The PDK used here is ASAP7 with modified .lib files: the timing, capacitance and power values were changed, while the .lef, .gds and wire RC files are unchanged. All results below are for the modified .lib, and differ from what the original PDK gives.

File: config.mk
export PLATFORM = asap7
export DESIGN_NAME = alu_sequencer
export DESIGN_NICKNAME = d
export VERILOG_FILES = /design/src/rtl/alu_sequencer.sv
export SDC_FILE = /design/constraint.sdc
export NUM_CORES = 1
export LEC_CHECK = 0
export BC_NLDM_LIB_FILES = /design/modified/asap7sc7p5t_AO_RVT_FF_nldm_211120.lib /design/modified/asap7sc7p5t_INVBUF_RVT_FF_nldm_220122.lib /design/modified/asap7sc7p5t_OA_RVT_FF_nldm_211120.lib /design/modified/asap7sc7p5t_SIMPLE_RVT_FF_nldm_211120.lib /design/modified/asap7sc7p5t_SEQ_RVT_FF_nldm_220123.lib
export CAP_MARGIN = 25
export CORE_MARGIN = 1
export CORE_UTILIZATION = 35
export CORNER = BC
export DETAILED_ROUTE_END_ITERATION = 8
export DONT_BUFFER_PORTS = 1
export HOLD_SLACK_MARGIN = 3.0
export SKIP_CTS_REPAIR_TIMING = 1
export SYNTH_ARGS = -nofsm -noshare
export SYNTH_HDL_FRONTEND = slang
export SYNTH_SLANG_ARGS = --single-unit
File: constraint.sdc
# times in ps, capacitances in fF
create_clock -name clk -period 490 [get_ports clk]
set_clock_uncertainty 20 [all_clocks]
set_input_delay 98 -clock clk [delete_from_list [all_inputs] [get_ports clk]]
set_output_delay 98 -clock clk [all_outputs]
set_load 1 [all_outputs]
File: src/rtl/alu_sequencer.sv
// alu_sequencer: command front-end for a Hack-style 16-bit ALU; runs one ALU op or a shift-add multiply per command.
// Latency: ALU op 2 cycles accept-to-rsp_valid; MUL MUL_STEPS+1 cycles (ALU_SEQ_MUL_EARLY_EXIT_EN: highest set bit of y + 2).
// Backpressure: one command in flight; cmd_ready is low from accept until the response is taken with rsp_ready.
module alu_sequencer #(
    parameter int WIDTH     = 16,
    parameter int MUL_STEPS = 16
) (
    input  logic             clk,
    input  logic             rst_n,
    input  logic             cmd_valid,
    output logic             cmd_ready,
    input  logic             cmd_op,
    input  logic [5:0]       cmd_ctrl,
    input  logic [WIDTH-1:0] cmd_x,
    input  logic [WIDTH-1:0] cmd_y,
    output logic             rsp_valid,
    input  logic             rsp_ready,
    output logic [WIDTH-1:0] rsp_result,
    output logic             rsp_zr,
    output logic             rsp_ng,
    output logic [WIDTH-1:0] alu_x,
    output logic [WIDTH-1:0] alu_y,
    output logic [5:0]       alu_ctrl,
    input  logic [WIDTH-1:0] alu_result,
    input  logic             alu_zr,
    input  logic             alu_ng
);

    localparam logic [1:0] ST_IDLE = 2'd0;
    localparam logic [1:0] ST_ALU  = 2'd1;
    localparam logic [1:0] ST_MUL  = 2'd2;
    localparam logic [1:0] ST_DONE = 2'd3;

    localparam int            CW       = $clog2(MUL_STEPS) + 1;
    localparam logic [CW-1:0] CNT_LAST = CW'(MUL_STEPS - 1);
    localparam logic [5:0]    CTRL_ADD = 6'b000010;
    localparam logic [5:0]    CTRL_OFF = 6'b000000;

    logic [1:0]       state_q,      state_d;
    logic [5:0]       ctrl_q,       ctrl_d;
    logic [WIDTH-1:0] acc_q,        acc_d;
    logic [WIDTH-1:0] mcand_q,      mcand_d;
    logic [WIDTH-1:0] mplier_q,     mplier_d;
    logic [CW-1:0]    count_q,      count_d;
    logic [WIDTH-1:0] rsp_result_q, rsp_result_d;
    logic             rsp_zr_q,     rsp_zr_d;
    logic             rsp_ng_q,     rsp_ng_d;
    logic [WIDTH-1:0] alu_x_q,      alu_x_d;
    logic [WIDTH-1:0] alu_y_q,      alu_y_d;

    logic             mul_last;

    // Decide whether the current multiply iteration is the final one.
    always_comb begin
        mul_last = (count_q == CNT_LAST);
`ifdef ALU_SEQ_MUL_EARLY_EXIT_EN
        // Once no multiplier bits remain after this step, later steps could only add zero.
        if ((mplier_q >> 1) == '0) begin
            mul_last = 1'b1;
        end
`endif
    end

    // Handshake outputs and ALU control follow the state directly.
    always_comb begin
        cmd_ready  = (state_q == ST_IDLE);
        rsp_valid  = (state_q == ST_DONE);
        rsp_result = rsp_result_q;
        rsp_zr     = rsp_zr_q;
        rsp_ng     = rsp_ng_q;
        alu_x      = alu_x_q;
        alu_y      = alu_y_q;
        case (state_q)
            ST_ALU:  alu_ctrl = ctrl_q;
            ST_MUL:  alu_ctrl = CTRL_ADD;
            default: alu_ctrl = CTRL_OFF;
        endcase
    end

    // Next-state, datapath and operand-register updates.
    always_comb begin
        state_d      = state_q;
        ctrl_d       = ctrl_q;
        acc_d        = acc_q;
        mcand_d      = mcand_q;
        mplier_d     = mplier_q;
        count_d      = count_q;
        rsp_result_d = rsp_result_q;
        rsp_zr_d     = rsp_zr_q;
        rsp_ng_d     = rsp_ng_q;
        alu_x_d      = alu_x_q;
        alu_y_d      = alu_y_q;
        case (state_q)
            ST_IDLE: begin
                if (cmd_valid) begin
                    ctrl_d = cmd_ctrl;
                    if (cmd_op) begin
                        state_d  = ST_MUL;
                        acc_d    = '0;
                        mcand_d  = cmd_x;
                        mplier_d = cmd_y;
                        count_d  = '0;
                        // ALU operand registers mirror acc/mcand so the first add is ready next cycle.
                        alu_x_d  = '0;
                        alu_y_d  = cmd_x;
                    end else begin
                        state_d = ST_ALU;
                        alu_x_d = cmd_x;
                        alu_y_d = cmd_y;
                    end
                end
            end
            ST_ALU: begin
                rsp_result_d = alu_result;
                rsp_zr_d     = alu_zr;
                rsp_ng_d     = alu_ng;
                state_d      = ST_DONE;
            end
            ST_MUL: begin
                if (mplier_q[0]) begin
                    acc_d = alu_result;
                end
                mcand_d  = mcand_q << 1;
                mplier_d = mplier_q >> 1;
                count_d  = count_q + CW'(1);
                if (mul_last) begin
                    // Flags come from the accumulated value, not the ALU, since the
                    // last ALU output may have been discarded (multiplier bit clear).
                    rsp_result_d = acc_d;
                    rsp_zr_d     = (acc_d == '0);
                    rsp_ng_d     = acc_d[WIDTH-1];
                    state_d      = ST_DONE;
                end else begin
                    alu_x_d = acc_d;
                    alu_y_d = mcand_d;
                end
            end
            ST_DONE: begin
                if (rsp_ready) begin
                    state_d = ST_IDLE;
                end
            end
            default: state_d = ST_IDLE;
        endcase
    end

    // State registers with asynchronous reset to idle and zeroed datapath.
    always_ff @(posedge clk or negedge rst_n) begin
        if (!rst_n) begin
            state_q      <= ST_IDLE;
            ctrl_q       <= '0;
            acc_q        <= '0;
            mcand_q      <= '0;
            mplier_q     <= '0;
            count_q      <= '0;
            rsp_result_q <= '0;
            rsp_zr_q     <= 1'b0;
            rsp_ng_q     <= 1'b0;
            alu_x_q      <= '0;
            alu_y_q      <= '0;
        end else begin
            state_q      <= state_d;
            ctrl_q       <= ctrl_d;
            acc_q        <= acc_d;
            mcand_q      <= mcand_d;
            mplier_q     <= mplier_d;
            count_q      <= count_d;
            rsp_result_q <= rsp_result_d;
            rsp_zr_q     <= rsp_zr_d;
            rsp_ng_q     <= rsp_ng_d;
            alu_x_q      <= alu_x_d;
            alu_y_q      <= alu_y_d;
        end
    end

endmodule

File: asap7_excerpts/config.mk
# From asap7/config.mk (excerpt)
# The design's config.mk overrides what is set with ?=.
export DONT_USE_CELLS          = *x1p*_ASAP7* *xp*_ASAP7*
export DONT_USE_CELLS          += SDF* ICG*
export MIN_ROUTING_LAYER       ?= M2
export MIN_CLK_ROUTING_LAYER   ?= M4
export MAX_ROUTING_LAYER       ?= M7
File: asap7_excerpts/tech.lef
# From asap7/lef/asap7_tech_1x_201209.lef (excerpt)
LAYER M2
  TYPE ROUTING ;
  DIRECTION HORIZONTAL ;
  WIDTH 0.018 ;
  PITCH 0.045 0.036 ;
END M2
LAYER M3
  TYPE ROUTING ;
  DIRECTION VERTICAL ;
  PITCH 0.036 ;
  WIDTH 0.018 ;
END M3
LAYER M4
  TYPE ROUTING ;
  DIRECTION HORIZONTAL ;
  PITCH 0.048 ;
  WIDTH 0.024 ;
END M4
LAYER M5
  TYPE ROUTING ;
  DIRECTION VERTICAL ;
  PITCH 0.048 ;
  WIDTH 0.024 ;
END M5
LAYER M6
  TYPE ROUTING ;
  DIRECTION HORIZONTAL ;
  PITCH 0.064 ;
  WIDTH 0.032 ;
END M6
LAYER M7
  TYPE ROUTING ;
  DIRECTION VERTICAL ;
  PITCH 0.064 ;
  WIDTH 0.032 ;
  TYPE ROUTING ;
  DIRECTION VERTICAL ;
END M7
# From asap7/lef/asap7sc7p5t_28_R_1x_220121a.lef (excerpt)
SITE asap7sc7p5t
  CLASS CORE ;
  SIZE 0.054 BY 0.270 ;
END asap7sc7p5t
File: asap7_excerpts/setRC.tcl
# From asap7/setRC.tcl (excerpt)
# Resistance in kohm and capacitance in fF, per um of wire. Final timing uses extracted values instead.
set_layer_rc -layer M2 -resistance 4.62311E-02 -capacitance 1.84542E-01
set_layer_rc -layer M3 -resistance 3.63251E-02 -capacitance 1.53955E-01
set_layer_rc -layer M4 -resistance 2.03083E-02 -capacitance 1.89434E-01
set_layer_rc -layer M5 -resistance 1.93005E-02 -capacitance 1.71593E-01
set_layer_rc -layer M6 -resistance 1.18619E-02 -capacitance 1.76146E-01
set_layer_rc -layer M7 -resistance 1.25311E-02 -capacitance 1.47030E-01
set_wire_rc -signal -resistance 3.23151E-02 -capacitance 1.73323E-01
set_wire_rc -clock -resistance 5.13971E-02 -capacitance 1.44549E-01
File: asap7_excerpts/modified/cells.lib
/* Modified .lib (not the original ASAP7 values) */
/* Excerpt of the modified library that the flow read. Cells: for some kinds of gate, the type with
   the most instances after synthesis of the first run. It also covers part of the worst setup path
   after layout of the first run. Some of that path's arcs have their delay table, with only the
   index points near the path's slews and loads. Where several tables fit an arc's edges, the
   slowest sets its delay; tables that set no delay on this path are left out. The other tables are
   samples, cut to their first index points. Units and nominal conditions, the same in each file,
   are given once. Everything else is left out. */
/* /design/modified/asap7sc7p5t_AO_RVT_FF_nldm_211120.lib (modified) */
library (asap7sc7p5t_AO_RVT_FF_nldm_211120) {
  delay_model : table_lookup;
  capacitive_load_unit (1,ff);
  leakage_power_unit : "1pW";
  time_unit : "1ps";
  voltage_unit : "1V";
  nom_voltage : 0.77;
  lu_table_template (delay_template_7x7_x1) {
    variable_1 : input_net_transition;
    variable_2 : total_output_net_capacitance;
  }
  power_lut_template (power_template_7x7_x1) {
    variable_1 : input_transition_time;
    variable_2 : total_output_net_capacitance;
  }
  cell (AO21x1_ASAP7_75t_R) {
    area : 0.08748;
    leakage_power () {
      value : 132.044;
    }
    pin (Y) {
      direction : output;
      function : "(A1 * A2) + (B)";
      max_capacitance : 46.08;
      internal_power () {
        related_pin : "B";
        when : "(!A1 * !A2)";
        rise_power (power_template_7x7_x1) {
          index_1 ("5, 10");
          index_2 ("0.72, 1.44");
          values ( \
            "0.142002, 0.148682", \
            "0.135183, 0.140681" \
          );
        }
      }
    }
    pin (A1) {
      direction : input;
      capacitance : 0.663409;
      rise_capacitance : 0.663409;
      fall_capacitance : 0.654409;
    }
    pin (A2) {
      direction : input;
      capacitance : 0.678565;
      rise_capacitance : 0.678565;
      fall_capacitance : 0.678381;
    }
    pin (B) {
      direction : input;
      capacitance : 0.678875;
      rise_capacitance : 0.670695;
      fall_capacitance : 0.678875;
    }
  }
  cell (AOI21x1_ASAP7_75t_R) {
    area : 0.11664;
    pin (Y) {
      direction : output;
      function : "(!A1 * !B) + (!A2 * !B)";
      max_capacitance : 23.04;
      timing () {
        related_pin : "B";
        timing_sense : negative_unate;
        timing_type : combinational;
        when : "(A1 * !A2)";
        cell_rise (delay_template_7x7_x1) {
          index_1 ("20, 40");
          index_2 ("0.72, 1.44, 2.88");
          values ( \
            "23.2319, 28.125, 36.3001", \
            "29.7448, 36.1764, 46.8855" \
          );
        }
      }
    }
    pin (A1) {
      direction : input;
      capacitance : 1.32658;
      rise_capacitance : 1.30891;
      fall_capacitance : 1.32658;
    }
    pin (A2) {
      direction : input;
      capacitance : 1.16605;
      rise_capacitance : 1.16506;
      fall_capacitance : 1.16605;
    }
    pin (B) {
      direction : input;
      capacitance : 1.32853;
      rise_capacitance : 1.32853;
      fall_capacitance : 1.32587;
    }
  }
}
/* /design/modified/asap7sc7p5t_INVBUF_RVT_FF_nldm_220122.lib (modified) */
library (asap7sc7p5t_INVBUF_RVT_FF_nldm_211120) {
  lu_table_template (delay_template_7x7_x1) {
    variable_1 : input_net_transition;
    variable_2 : total_output_net_capacitance;
  }
  cell (BUFx2_ASAP7_75t_R) {
    area : 0.0729;
    leakage_power () {
      value : 166.129;
    }
    pin (Y) {
      direction : output;
      function : "A";
      max_capacitance : 92.16;
      timing () {
        related_pin : "A";
        timing_sense : positive_unate;
        timing_type : combinational;
        cell_rise (delay_template_7x7_x1) {
          index_1 ("5, 10, 20");
          index_2 ("1.44, 2.88");
          values ( \
            "15.2713, 18.0235", \
            "17.1062, 19.8515", \
            "20.3582, 23.0862" \
          );
        }
      }
    }
    pin (A) {
      direction : input;
      capacitance : 0.773236;
      rise_capacitance : 0.773236;
      fall_capacitance : 0.772786;
    }
  }
  cell (INVx1_ASAP7_75t_R) {
    area : 0.04374;
    leakage_power () {
      value : 81.8667;
    }
    pin (Y) {
      direction : output;
      function : "!A";
      max_capacitance : 46.08;
      timing () {
        related_pin : "A";
        timing_sense : negative_unate;
        timing_type : combinational;
        cell_rise (delay_template_7x7_x1) {
          index_1 ("5, 10, 20");
          index_2 ("0.72, 1.44");
          values ( \
            "5.81731, 8.02926", \
            "7.47277, 9.91282", \
            "9.81556, 13.0567" \
          );
        }
      }
    }
    pin (A) {
      direction : input;
      capacitance : 0.909342;
      rise_capacitance : 0.909292;
      fall_capacitance : 0.909342;
    }
  }
}
/* /design/modified/asap7sc7p5t_OA_RVT_FF_nldm_211120.lib (modified) */
library (asap7sc7p5t_OA_RVT_FF_nldm_211120) {
  lu_table_template (delay_template_7x7_x1) {
    variable_1 : input_net_transition;
    variable_2 : total_output_net_capacitance;
  }
  power_lut_template (power_template_7x7_x1) {
    variable_1 : input_transition_time;
    variable_2 : total_output_net_capacitance;
  }
  cell (OA211x2_ASAP7_75t_R) {
    area : 0.11664;
    leakage_power () {
      value : 175.792;
    }
    pin (Y) {
      direction : output;
      function : "(A1 * B * C) + (A2 * B * C)";
      max_capacitance : 92.16;
      timing () {
        related_pin : "B";
        timing_sense : positive_unate;
        timing_type : combinational;
        when : "(A1 * A2 * C)";
        cell_fall (delay_template_7x7_x1) {
          index_1 ("40, 80");
          index_2 ("1.44, 2.88");
          values ( \
            "72.2501, 77.774", \
            "94.4452, 100.396" \
          );
        }
      }
      internal_power () {
        related_pin : "C";
        when : "(!A1 * A2 * B)";
        rise_power (power_template_7x7_x1) {
          index_1 ("5, 10, 20");
          index_2 ("1.44, 2.88");
          values ( \
            "0.314432, 0.322652", \
            "0.311516, 0.319458", \
            "0.307897, 0.314607" \
          );
        }
      }
    }
    pin (A1) {
      direction : input;
      capacitance : 0.649399;
      rise_capacitance : 0.643967;
      fall_capacitance : 0.649399;
    }
    pin (A2) {
      direction : input;
      capacitance : 0.684503;
      rise_capacitance : 0.68408;
      fall_capacitance : 0.684503;
    }
    pin (B) {
      direction : input;
      capacitance : 0.52442;
      rise_capacitance : 0.52442;
      fall_capacitance : 0.516349;
    }
    pin (C) {
      direction : input;
      capacitance : 0.536713;
      rise_capacitance : 0.536713;
      fall_capacitance : 0.52697;
    }
  }
}
/* /design/modified/asap7sc7p5t_SIMPLE_RVT_FF_nldm_211120.lib (modified) */
library (asap7sc7p5t_SIMPLE_RVT_FF_nldm_250407) {
  lu_table_template (delay_template_7x7) {
    variable_1 : input_net_transition;
    variable_2 : total_output_net_capacitance;
  }
  cell (AND2x2_ASAP7_75t_R) {
    area : 0.08748;
    cell_leakage_power : 171.812;
    leakage_power () {
      value : 171.812;
    }
    pin (Y) {
      direction : output;
      function : "(A * B)";
      max_capacitance : 92.16;
      timing () {
        related_pin : "A";
        timing_sense : positive_unate;
        timing_type : combinational;
        cell_rise (delay_template_7x7) {
          index_1 ("5, 10, 20");
          index_2 ("1.44, 2.88, 5.76");
          values ( \
            "27.707, 32.4513, 40.6352", \
            "29.5564, 34.2961, 42.4692", \
            "32.8569, 37.6218, 45.8191" \
          );
        }
      }
    }
    pin (A) {
      direction : input;
      capacitance : 0.780427;
      rise_capacitance : 0.780427;
      fall_capacitance : 0.764846;
    }
    pin (B) {
      direction : input;
      capacitance : 0.796275;
      rise_capacitance : 0.795072;
      fall_capacitance : 0.796275;
    }
  }
  cell (NAND2x1_ASAP7_75t_R) {
    area : 0.08748;
    cell_leakage_power : 164.301;
    leakage_power () {
      value : 164.301;
    }
    pin (Y) {
      direction : output;
      function : "(!A) + (!B)";
      max_capacitance : 46.08;
      timing () {
        related_pin : "A";
        timing_sense : negative_unate;
        timing_type : combinational;
        cell_rise (delay_template_7x7) {
          index_1 ("5, 10, 20");
          index_2 ("0.72, 1.44");
          values ( \
            "11.7875, 14.8309", \
            "14.2788, 17.3405", \
            "18.6873, 22.3302" \
          );
        }
      }
    }
    pin (A) {
      direction : input;
      capacitance : 1.44583;
      rise_capacitance : 1.44583;
      fall_capacitance : 1.40072;
    }
    pin (B) {
      direction : input;
      capacitance : 1.44794;
      rise_capacitance : 1.44578;
      fall_capacitance : 1.44794;
    }
  }
  cell (NOR2x1_ASAP7_75t_R) {
    area : 0.08748;
    cell_leakage_power : 127.527;
    leakage_power () {
      value : 127.527;
    }
    pin (Y) {
      direction : output;
      function : "(!A * !B)";
      max_capacitance : 46.08;
      timing () {
        related_pin : "A";
        timing_sense : negative_unate;
        timing_type : combinational;
        cell_rise (delay_template_7x7) {
          index_1 ("5, 10, 20");
          index_2 ("0.72, 1.44");
          values ( \
            "11.3263, 14.4797", \
            "13.3608, 16.6148", \
            "15.9818, 19.8615" \
          );
        }
      }
    }
    pin (A) {
      direction : input;
      capacitance : 1.1766;
      rise_capacitance : 1.13697;
      fall_capacitance : 1.1766;
    }
    pin (B) {
      direction : input;
      capacitance : 1.19253;
      rise_capacitance : 1.19253;
      fall_capacitance : 1.19041;
    }
  }
  cell (OR3x1_ASAP7_75t_R) {
    area : 0.08748;
    cell_leakage_power : 145.613;
    leakage_power () {
      value : 145.613;
    }
    pin (Y) {
      direction : output;
      function : "(A) + (B) + (C)";
      max_capacitance : 46.08;
      timing () {
        related_pin : "C";
        timing_sense : positive_unate;
        timing_type : combinational;
        cell_fall (delay_template_7x7) {
          index_1 ("10, 20, 40");
          index_2 ("5.76, 11.52, 23.04");
          values ( \
            "58.5367, 81.5112, 126.411", \
            "61.3916, 84.3881, 129.253", \
            "66.2012, 89.2854, 134.185" \
          );
        }
      }
    }
    pin (A) {
      direction : input;
      capacitance : 0.732138;
      rise_capacitance : 0.732138;
      fall_capacitance : 0.730763;
    }
    pin (B) {
      direction : input;
      capacitance : 0.686769;
      rise_capacitance : 0.673635;
      fall_capacitance : 0.686769;
    }
    pin (C) {
      direction : input;
      capacitance : 0.72382;
      rise_capacitance : 0.709143;
      fall_capacitance : 0.72382;
    }
  }
  cell (OR3x2_ASAP7_75t_R) {
    area : 0.10206;
    pin (Y) {
      direction : output;
      function : "(A) + (B) + (C)";
      max_capacitance : 92.16;
      timing () {
        related_pin : "A";
        timing_sense : positive_unate;
        timing_type : combinational;
        cell_fall (delay_template_7x7) {
          index_1 ("20, 40, 80");
          index_2 ("2.88, 5.76");
          values ( \
            "49.9163, 57.8488", \
            "59.2133, 67.1708", \
            "72.7148, 80.9328" \
          );
        }
      }
    }
    pin (A) {
      direction : input;
      capacitance : 0.73312;
      rise_capacitance : 0.73312;
      fall_capacitance : 0.73196;
    }
    pin (B) {
      direction : input;
      capacitance : 0.68671;
      rise_capacitance : 0.673447;
      fall_capacitance : 0.68671;
    }
    pin (C) {
      direction : input;
      capacitance : 0.720617;
      rise_capacitance : 0.706012;
      fall_capacitance : 0.720617;
    }
  }
  cell (TIEHIx1_ASAP7_75t_R) {
    area : 0.04374;
    cell_leakage_power : 1.80753;
    leakage_power () {
      value : 1.80753;
    }
    pin (H) {
      direction : output;
      function : "1";
    }
  }
  cell (XNOR2x2_ASAP7_75t_R) {
    area : 0.16038;
    cell_leakage_power : 412.155;
    leakage_power () {
      value : 412.155;
    }
    pin (Y) {
      direction : output;
      function : "(A * B) + (!A * !B)";
      max_capacitance : 92.16;
      timing () {
        related_pin : "A";
        timing_sense : non_unate;
        timing_type : combinational;
        cell_rise (delay_template_7x7) {
          index_1 ("5, 10, 20");
          index_2 ("1.44, 2.88, 5.76");
          values ( \
            "28.8221, 31.9738, 37.6322", \
            "30.4281, 33.5873, 39.24", \
            "33.2389, 36.3941, 42.0614" \
          );
        }
      }
    }
    pin (A) {
      direction : input;
      capacitance : 1.19046;
      rise_capacitance : 1.18341;
      fall_capacitance : 1.19046;
    }
    pin (B) {
      direction : input;
      capacitance : 1.11577;
      rise_capacitance : 1.11577;
      fall_capacitance : 1.01004;
    }
  }
}
/* /design/modified/asap7sc7p5t_SEQ_RVT_FF_nldm_220123.lib (modified) */
library (asap7sc7p5t_SEQ_RVT_FF_nldm_220123) {
  lu_table_template (delay_template_7x7) {
    variable_1 : input_net_transition;
    variable_2 : total_output_net_capacitance;
  }
  power_lut_template (passive_power_template_7x1) {
    variable_1 : input_transition_time;
  }
  cell (DFFASRHQNx1_ASAP7_75t_R) {
    area : 0.37908;
    leakage_power () {
      value : 459.517;
    }
    pin (QN) {
      direction : output;
      function : "IQN";
      max_capacitance : 46.08;
      timing () {
        related_pin : "CLK";
        timing_sense : non_unate;
        timing_type : rising_edge;
        cell_fall (delay_template_7x7) {
          index_1 ("20, 40");
          index_2 ("2.88, 5.76, 11.52");
          values ( \
            "70.0058, 83.2001, 104.48", \
            "75.6743, 88.8793, 110.172" \
          );
        }
      }
    }
    pin (CLK) {
      direction : input;
      capacitance : 0.588688;
      rise_capacitance : 0.588688;
      fall_capacitance : 0.588461;
      internal_power () {
        when : "(!D * !RESETN * !SETN * !QN)";
        rise_power (passive_power_template_7x1) {
          index_1 ("5, 10");
          values ( \
            "0.3345, 0.32966" \
          );
        }
      }
    }
    pin (D) {
      direction : input;
      capacitance : 0.729412;
      rise_capacitance : 0.729412;
      fall_capacitance : 0.725998;
    }
    pin (RESETN) {
      direction : input;
      capacitance : 0.939404;
      rise_capacitance : 0.939404;
      fall_capacitance : 0.936355;
    }
    pin (SETN) {
      direction : input;
      capacitance : 1.36242;
      rise_capacitance : 1.35967;
      fall_capacitance : 1.36242;
    }
    ff (IQN,IQNN) {
      clear : "!SETN";
      clocked_on : "CLK";
      next_state : "!D";
      preset : "!RESETN";
    }
  }
}
Results with the modified .lib:
---- After elaboration in Yosys (flattened, before gate mapping) ----
Index checks and enable logic that the tools add are counted.
Widths: inputs -> output; s select.
storage, ports and cells
  register bits ........................... 110
  output and inout bits ................... 58
  logic and storage cells ................. 64
operators by class
  add/subtract/negate cells ............... 1
  equality and inequality tests ........... 9
  muxes and demuxes ....................... 34
  reductions and logical operators ........ 9
operators by type and width
  operator             count
  $mux 16              13
  $pmux 16 s2          5
  $mux 15              2
  $pmux 15 s2          1
  $logic_not 16->1     1
  $pmux 6 s2           1
  $mux 5               2
  $pmux 5 s2           1
  $reduce_and 3->1     3
  $mux 2               4
  $pmux 2 s4           1
  $ne 2x2->1 const B   3
  $add 5x1->5 const B  1
  $eq 5x4->1 const B   1
  $eq 2x2->1 const B   2
  $ne 2x1->1 const B   2
  $pmux 1 s2           2
  $reduce_and 2->1     2
  $reduce_bool 2->1    2
  $eq 2x1->1 const B   1
  $logic_not 2->1      1
  $mux 1               2

---- Depth between registers and ports, before layout ----
Gate-level depths: netlist of the first run.
  depth after elaboration ................. 5
  mapped depth ............................ 9
  mapped depth without buffers ............ 5

---- Least setup slack after synthesis of the first run ----
No wires, ideal clock.
  kind .................................... register to register
  from .................................... reg count_q[0]
  to ...................................... reg alu_x_q[10], in the netlist alu_x[10]
  library setup time ...................... 23.7 ps
  data arrival time ....................... 355.9 ps
  required time ........................... 446.3 ps
  slack ................................... 90.4 ps
  cell stages (with the launch flop) ...... 8
  path buffers ............................ 2
  clock period less this slack ............ 399.6 ps
  cells stage by stage .................... DFFASRHQNx1 OR3x2 OR3x1 BUFx6f AO21x2 BUFx6f OA211x2 AOI21x1
on the way
  cells in the longest elaborated chain, start to end .. 3
RTL lines
  element                     line  source
  from (decl)                 44    logic [CW-1:0] count_q, count_d;
  from (signal assigned)      167   count_q <= count_d;
  $eq 5x4->1                  55    mul_last = (count_q == CNT_LAST);
  $ne 2x2->1 (no line)        --
  $reduce_and 3->1 (no line)  --
  to (signal assigned)        171   alu_x_q <= alu_x_d;
  to (decl)                   48    logic [WIDTH-1:0] alu_x_q, alu_x_d;
No other way between the ends.
A chain may end at the register's enable or synchronous reset.

---- Worst setup path after layout of the first run ----
Ends and elaborated chain as after synthesis.

---- Cells and area after synthesis of the first run, for the excerpt's cell types ----
cells by type
  cell              count  area of all instances (um^2)
  DFFASRHQNx1       110    41.699
  INVx1             95     4.155
  AO21x1            64     5.599
  OA211x2           56     6.532
  NAND2x1           49     4.287
  AOI21x1           48     5.599
  BUFx2             37     2.697
  AND2x2            28     2.449
  OR3x1             25     2.187
  NOR2x1            13     1.137
  XNOR2x2           1      0.160
  OR3x2             1      0.102
  TIEHIx1           1      0.044
  other types (16)  99     11.533
  total             627    88.180

---- Slew, load and delay along the final worst setup path of the first run ----
Extracted parasitics: loads include the wires, and delays are computed at the effective capacitance, not at the whole load.
launch
  kind .................................... register to register
  launch clock arrival .................... 64.9 ps
arc by arc
  cell         pins       edge in and out  input wire delay (ps)  input transition (ps)  load (fF)  cell delay (ps)  arrival at the output (ps)
  DFFASRHQNx1  CLK to QN  rise to fall     0.0                    29.9                   6.03       86.8             151.7
  OR3x2        A to Y     fall to fall     0.4                    58.8                   3.33       66.7             218.8
  OR3x1        C to Y     fall to fall     0.3                    27.3                   9.02       75.5             294.5
  AO21x2       A2 to Y    fall to fall     1.2                    86.8                   9.22       90.1             385.9
  OA211x2      B to Y     fall to fall     1.9                    60.7                   1.99       85.8             473.6
  AOI21x1      B to Y     fall to rise     0.5                    26.3                   0.93       26.8             500.9
at the end point
  data arrival time ....................... 501.0 ps
  required time ........................... 515.2 ps
  slack ................................... 14.3 ps

Results with the modified .lib:
==> results of run 1 <==
## registers in the layout, summed over array words and instances, names as in the netlist, 5 cells and up
register    count
acc_q          16
alu_x          16
alu_y          16
mplier_q       16
rsp_result     16
mcand_q        15
ctrl_q          6
count_q         5
## through the flow
step | TNS [ps] | instance area (µm²) | utilization | hold slack [ps]
after global placement | 0 | 94.7 | 0.382 | 39.8
after floorplan | 0 | 92.9 | - | 38.2
after CTS | 0 | 96.3 | 0.389 | -14.6
after global routing | -0.230 | 96.6 | 0.390 | 6.40
final | 0 | 96.6 | 0.390 | 7.37
after detailed placement | 0 | 94.7 | 0.382 | 40.2
## cells by family after synthesis
kind of cell,share of synthesized area
AOI/OAI and AO/OA,0.299
DFF,0.473
xor gates and xnor gates,0.00182
buffers and inverters,0.0880
and+or+nand+nor,0.137
other,0.000496
## worst reg2reg max path, stage delays in order, from the launching register on
cell and delay, ps:
DFFASRHQNx1 87, OR3x2 67, OR3x1 76, AO21x2 91, OA211x2 88, AOI21x1 27
## synthesized netlist by cell type, drive strengths merged
| cell type | instances | area [µm²] |
|---|---|---|
| NAND2 | 50 | 4.43 |
| OAI22 | 1 | 0.146 |
| OAI21 | 24 | 2.80 |
| XNOR2 | 1 | 0.160 |
| AO21 | 66 | 5.80 |
| AND3 | 5 | 0.437 |
| DFFASRHQN | 110 | 41.7 |
| AO22 | 1 | 0.131 |
| OA211 | 56 | 6.53 |
| AOI211 | 8 | 1.40 |
| INV | 95 | 4.16 |
| OR4 | 2 | 0.204 |
| AOI21 | 48 | 5.60 |
| NOR2 | 13 | 1.14 |
| OA21 | 16 | 1.63 |
| TIEHI | 1 | 0.0437 |
| OR2 | 8 | 0.700 |
| AO32 | 9 | 1.05 |
| AND5 | 2 | 0.233 |
| AO221 | 9 | 1.31 |
| OR3 | 26 | 2.29 |
| OR5 | 2 | 0.233 |
| AND2 | 28 | 2.45 |
| BUF | 46 | 3.60 |
## power by group
group	switching, mW	leakage [nW]	internal [mW]
Combinational	0.711	51.5	0.654
Clock	0.129	2.38	0.0706
Sequential	0.144	31.0	0.605
## worst max path at each step
stage | start | to | cells after the start
floorplan | count_q[0]$_DFFE_PN0P_ | alu_x[10]$_DFFE_PN0P_ | 7
global placement | state_q[1]$_DFFE_PN0P_ | mplier_q[2]$_DFFE_PN0P_ | 5
detailed placement | state_q[1]$_DFFE_PN0P_ | mplier_q[10]$_DFFE_PN0P_ | 5
CTS | state_q[1]$_DFFE_PN0P_ | mplier_q[13]$_DFFE_PN0P_ | 5
global route | count_q[0]$_DFFE_PN0P_ | rsp_result[11]$_DFFE_PN0P_ | 5
finish | count_q[0]$_DFFE_PN0P_ | alu_x[10]$_DFFE_PN0P_ | 5
## per-layer routing
layer / share of wire / GRT usage / vias to the layer above
M7: 0 / 0 / -
M6: 0 / 0 / 0
M5: 0.062 / 0.0342 / 2
M4: 0.12 / 0.0375 / 86
M3: 0.43 / 0.138 / 418
M2: 0.38 / 0.185 / 3508
M1: - / - / 2211
## cell type report
cell class | instances | share of cell area
Clock buffer | 13 | 0.0146
Clock inverter | 3 | 0.00211
Inverter | 95 | 0.0430
Multi-Input combinational cell | 375 | 0.402
Sequential cell | 110 | 0.432
Tap cell | 116 | 0.0350
Tie cell | 110 | 0.0498
Timing Repair Buffer | 22 | 0.0213
==> results.toml, run 1 <==
[placement]
place.gp.congestion = 0.557
place_inst = 826
place_ws_ps = 13.1
dpl.hpwl_um = 1550
port-buffer-count = 0

[cells_and_area]
stdcell_count = 844
final-seq-area_um2 = 41.7
layout_common_cells = "DFFASRHQNx1 (110), TIEHIx1 (110), INVx1 (95)"
area_delta_synth_final_pct = 9.52
fillers = 1309
drive_gt1_frac = 0.210
multiInputGateArea_um2 = 38.9
num-nets-final = 784
antennaDiodeCount = 0

[critical_path]
worstPathBufferInverterCount = 0
crit_slowest_cell = "AO21x2"
cp.required_ps = 515
worstPathMaxFanout = 10
cpLargestDelayFamily = "compound AO/OA/AOI/OAI gates"
endpoint_kind = "flip-flop"
worst_r2r_path_depth = 5
crit_chain = "OR3x2 > OR3x1 > AO21x2 > OA211x2 > AOI21x1"
reg2reg_slack_ps = 14
worst_ep_arrival_time_ps = 501
rr_startpoint = "count_q[0]$_DFFE_PN0P_"
slowest_delay_ps = 90
critPathLaunchType = "flip-flop"
worstReg2RegEnd = "alu_x[10]$_DFFE_PN0P_"
path_class = "reg2reg"

[power]
leakage_nw = 84.9
ir_drop_uv = 6400
total_power_mw = 2.31
powerDensity_nw_per_um2 = 24000

[sta]
relSlewSlack = 0.323
min_period_ps = 476
fmax_mhz = 2100
setup_ws_ps = 14.3
rsz0062_at_grt = "yes"
setup_viol = 0
hold_viol_final = 0
min_period_over_period = 0.971
worst_pin_slew_ps = 217
drv_slew = 0

[die]
start_util = 0.356
ioPinCount = 119
coreArea_um2 = 248
die_area_um2 = 319
rows = 58
die_width_um = 17.9
fp.dieH_um = 17.9

[hold_path]
min_path_type = "in2async"

[clock_network]
cts_root_buffer = "BUFx4"
clk_pin_slew_ps = 30
htree_levels = 3
clk_latency_ps = 66
clk_path_buf_depth = 2
numCtsBuffers = 9
clock-sinks = 110
cts_tree = "built"

[grt]
globalRouteOverflowTotal = 0
grt_first_pass_wirelength_um = 3160
grt_pass1_vias = 5389
grt_max_degree = 111
grt_usage = 0.0792

[drt]
num_vias = 6225
wl_per_cell_um = 2.53
drt_iter0_markers = 192
drc = 0
drtAntennaViolNets = 0
first_pass_iters = 4
wl_m2_um = 819
dr_wl_m4_um = 262
vias_per_cell = 7.38
wl_um = 2130
m3_wirelength_um = 920

[yosys]
seq_area_frac_synth = 0.473
postSynthCellCount = 627
synth-seq-cells = 110
syn-cell-area_um2 = 88.2
synthDistinctLibCells = 29
synth_area_per_cell_um2 = 0.141
ys_warn_count = 1

[run_status]
outcome = "finished, final reports clean"

[job]
cap_violations = 0
Note: power is estimated with default switching activity, not from simulation.
==> run 2: changes to the inputs <==
--- a/config.mk
+++ b/config.mk
@@ -6,13 +6,14 @@
 export NUM_CORES = 1
 export LEC_CHECK = 0
 export BC_NLDM_LIB_FILES = /design/modified/asap7sc7p5t_AO_RVT_FF_nldm_211120.lib /design/modified/asap7sc7p5t_INVBUF_RVT_FF_nldm_220122.lib /design/modified/asap7sc7p5t_OA_RVT_FF_nldm_211120.lib /design/modified/asap7sc7p5t_SIMPLE_RVT_FF_nldm_211120.lib /design/modified/asap7sc7p5t_SEQ_RVT_FF_nldm_220123.lib
+export BUFFER_PORTS_ARGS = -buffer_cell BUFx2_ASAP7_75t_R
 export CAP_MARGIN = 25
 export CORE_MARGIN = 1
 export CORE_UTILIZATION = 35
 export CORNER = BC
 export DETAILED_ROUTE_END_ITERATION = 8
-export DONT_BUFFER_PORTS = 1
 export HOLD_SLACK_MARGIN = 3.0
+export SETUP_SLACK_MARGIN = 40.0
 export SKIP_CTS_REPAIR_TIMING = 1
 export SYNTH_ARGS = -nofsm -noshare
 export SYNTH_HDL_FRONTEND = slang
Results with the modified .lib:
==> run 2 against run 1 <==
Effect of this change:
- power is 6.6% higher
- final area is 9.7% higher
- critical endpoint is now alu_x[7]$_DFFE_PN0P_
- clock power is 16% higher
- critical path depth is 1 higher
- die area stayed put
==> results.toml, run 2 (synthesis gave the netlist of run 1 again) <==
[drt]
wl_per_cell_um = 2.26
drc = 0
wl_m2_um = 889
drtAntennaViolNets = 0
drt_iter0_markers = 162
num_vias = 6812
m3_wirelength_um = 1000
wl_um = 2190
vias_per_cell = 7.05
first_pass_iters = 4
dr_wl_m4_um = 221

[critical_path]
worstReg2RegEnd = "alu_x[7]$_DFFE_PN0P_"
cp.required_ps = 518
worstPathMaxFanout = 33
worst_ep_arrival_time_ps = 470
crit_chain = "OR3x2 > OR3x2 > AOI21x1 > BUFx4 > AO221x1 > OA21x2"
worstPathBufferInverterCount = 1
slowest_delay_ps = 76
crit_slowest_cell = "DFFASRHQNx1"
endpoint_kind = "flip-flop"
reg2reg_slack_ps = 48
path_class = "reg2reg"
critPathLaunchType = "flip-flop"
crit_top_cell = "OR3x2"
worst_r2r_path_depth = 6
cpLargestDelayFamily = "compound AO/OA/AOI/OAI gates"
rr_startpoint = "count_q[2]$_DFFE_PN0P_"

[clock_network]
clk_path_buf_depth = 2
numCtsBuffers = 9
cts_root_buffer = "BUFx4"
htree_levels = 3
cts_tree = "built"
clock-sinks = 110
clk_latency_ps = 67
clk_pin_slew_ps = 31

[die]
die_width_um = 17.9
rows = 58
ioPinCount = 119
fp.dieH_um = 17.9
die_area_um2 = 319
coreArea_um2 = 248
start_util = 0.356

[cells_and_area]
fillers = 1367
area_delta_synth_final_pct = 20.2
antennaDiodeCount = 0
drive_gt1_frac = 0.324
fin_util = 0.428
final-seq-area_um2 = 41.7
fin_area_um2 = 106
num-nets-final = 906
multiInputGateArea_um2 = 39.0
layout_common_cells = "BUFx2 (118), DFFASRHQNx1 (110), TIEHIx1 (110)"
layout_commonest_cell = "BUFx2"

[power]
combPwrFrac = 0.606
powerDensity_nw_per_um2 = 23300
total_power_mw = 2.47
p_switching_mw = 1.03
p_clk_frac = 0.093
p_sw_frac = 0.418
power_frac_seq = 0.301
ir_drop_uv = 5490
internal-power_mw = 1.44
leakage_nw = 96.7

[sta]
drv_slew = 0
setup_ws_ps = 48.5
min_period_ps = 442
rsz0062_at_grt = "no"
worst_pin_slew_ps = 160
setup_viol = 0
relSlewSlack = 0.499
min_period_over_period = 0.901
fmax_mhz = 2260
hold_viol_final = 0

[job]
cap_violations = 0

[placement]
place.gp.congestion = 0.552
place_ws_ps = -10.3
dpl.hpwl_um = 1590
place_area_um2 = 104
port-buffer-count = 118

[grt]
grt_pass1_vias = 6045
grt_max_degree = 65
grt_usage = 0.0819
grt_first_pass_wirelength_um = 3310
globalRouteOverflowTotal = 0

[hold_path]
min_path_type = "in2async"

[run_status]
outcome = "finished, final reports clean"
[run 2: cell types whose count changed in the layout (fill, tap and decap cells not counted), sizes merged]
cell,before,now
BUF,35,156
AO21,66,67
[run 2: metrics by stage]
stage | instances | TNS (ps) | hold WS [ps]
2_1_floorplan | 736 | 0 | 38.2
5_1_grt | 966 | 0 | 27.1
4_1_cts | 962 | 0 | 27.8
3_3_place_gp | 946 | -163 | 39.9
6_report | 966 | 0 | 26.4
3_5_place_dp | 946 | -263 | 40.2
[run 2: power groups by stage]
| stage | clock (mW) | combinational (mW) | sequential [mW] |
|---|---|---|---|
| final | 0.230 | 1.49 | 0.743 |
| after detailed placement | 0 | 1.49 | 0.756 |
| after global placement | 0 | 1.48 | 0.755 |
| after global routing | 0.241 | 1.56 | 0.754 |
| after CTS | 0.231 | 1.49 | 0.744 |
| after floorplan | 0 | 1.25 | 0.743 |
[run 2: worst max path at each step]
stage	start	to	slack, ps	depth (start not counted)
finish	count_q[2]$_DFFE_PN0P_	alu_x[7]$_DFFE_PN0P_	48	6
global route	state_q[0]$_DFFE_PN0P_	alu_ctrl[1]	40	5
CTS	state_q[0]$_DFFE_PN0P_	rsp_result[13]$_DFFE_PN0P_	18	6
detailed placement	cmd_op	mplier_q[5]$_DFFE_PN0P_	-10	5
global placement	cmd_op	mplier_q[9]$_DFFE_PN0P_	-6	5
floorplan	count_q[0]$_DFFE_PN0P_	alu_x[10]$_DFFE_PN0P_	90	7
[run 2: metal layers]
| layer | vias up | part of all wire | track usage |
|---|---|---|---|
| M6 | 0 | 0 | 0 |
| M4 | 76 | 0.10 | 0.0220 |
| M3 | 437 | 0.46 | 0.151 |
| M7 | - | 0 | 0 |
| M2 | 3842 | 0.41 | 0.210 |
| M1 | 2457 | - | - |
| M5 | 0 | 0.032 | 0.0218 |
[run 2: final cells by class]
| class | count | area share |
|---|---|---|
| Tap cell | 116 | 0.0319 |
| Clock buffer | 13 | 0.0168 |
| Tie cell | 110 | 0.0454 |
| Inverter | 95 | 0.0392 |
| Multi-Input combinational cell | 376 | 0.368 |
| Sequential cell | 110 | 0.394 |
| Clock inverter | 3 | 0.00220 |
| Timing Repair Buffer | 143 | 0.103 |
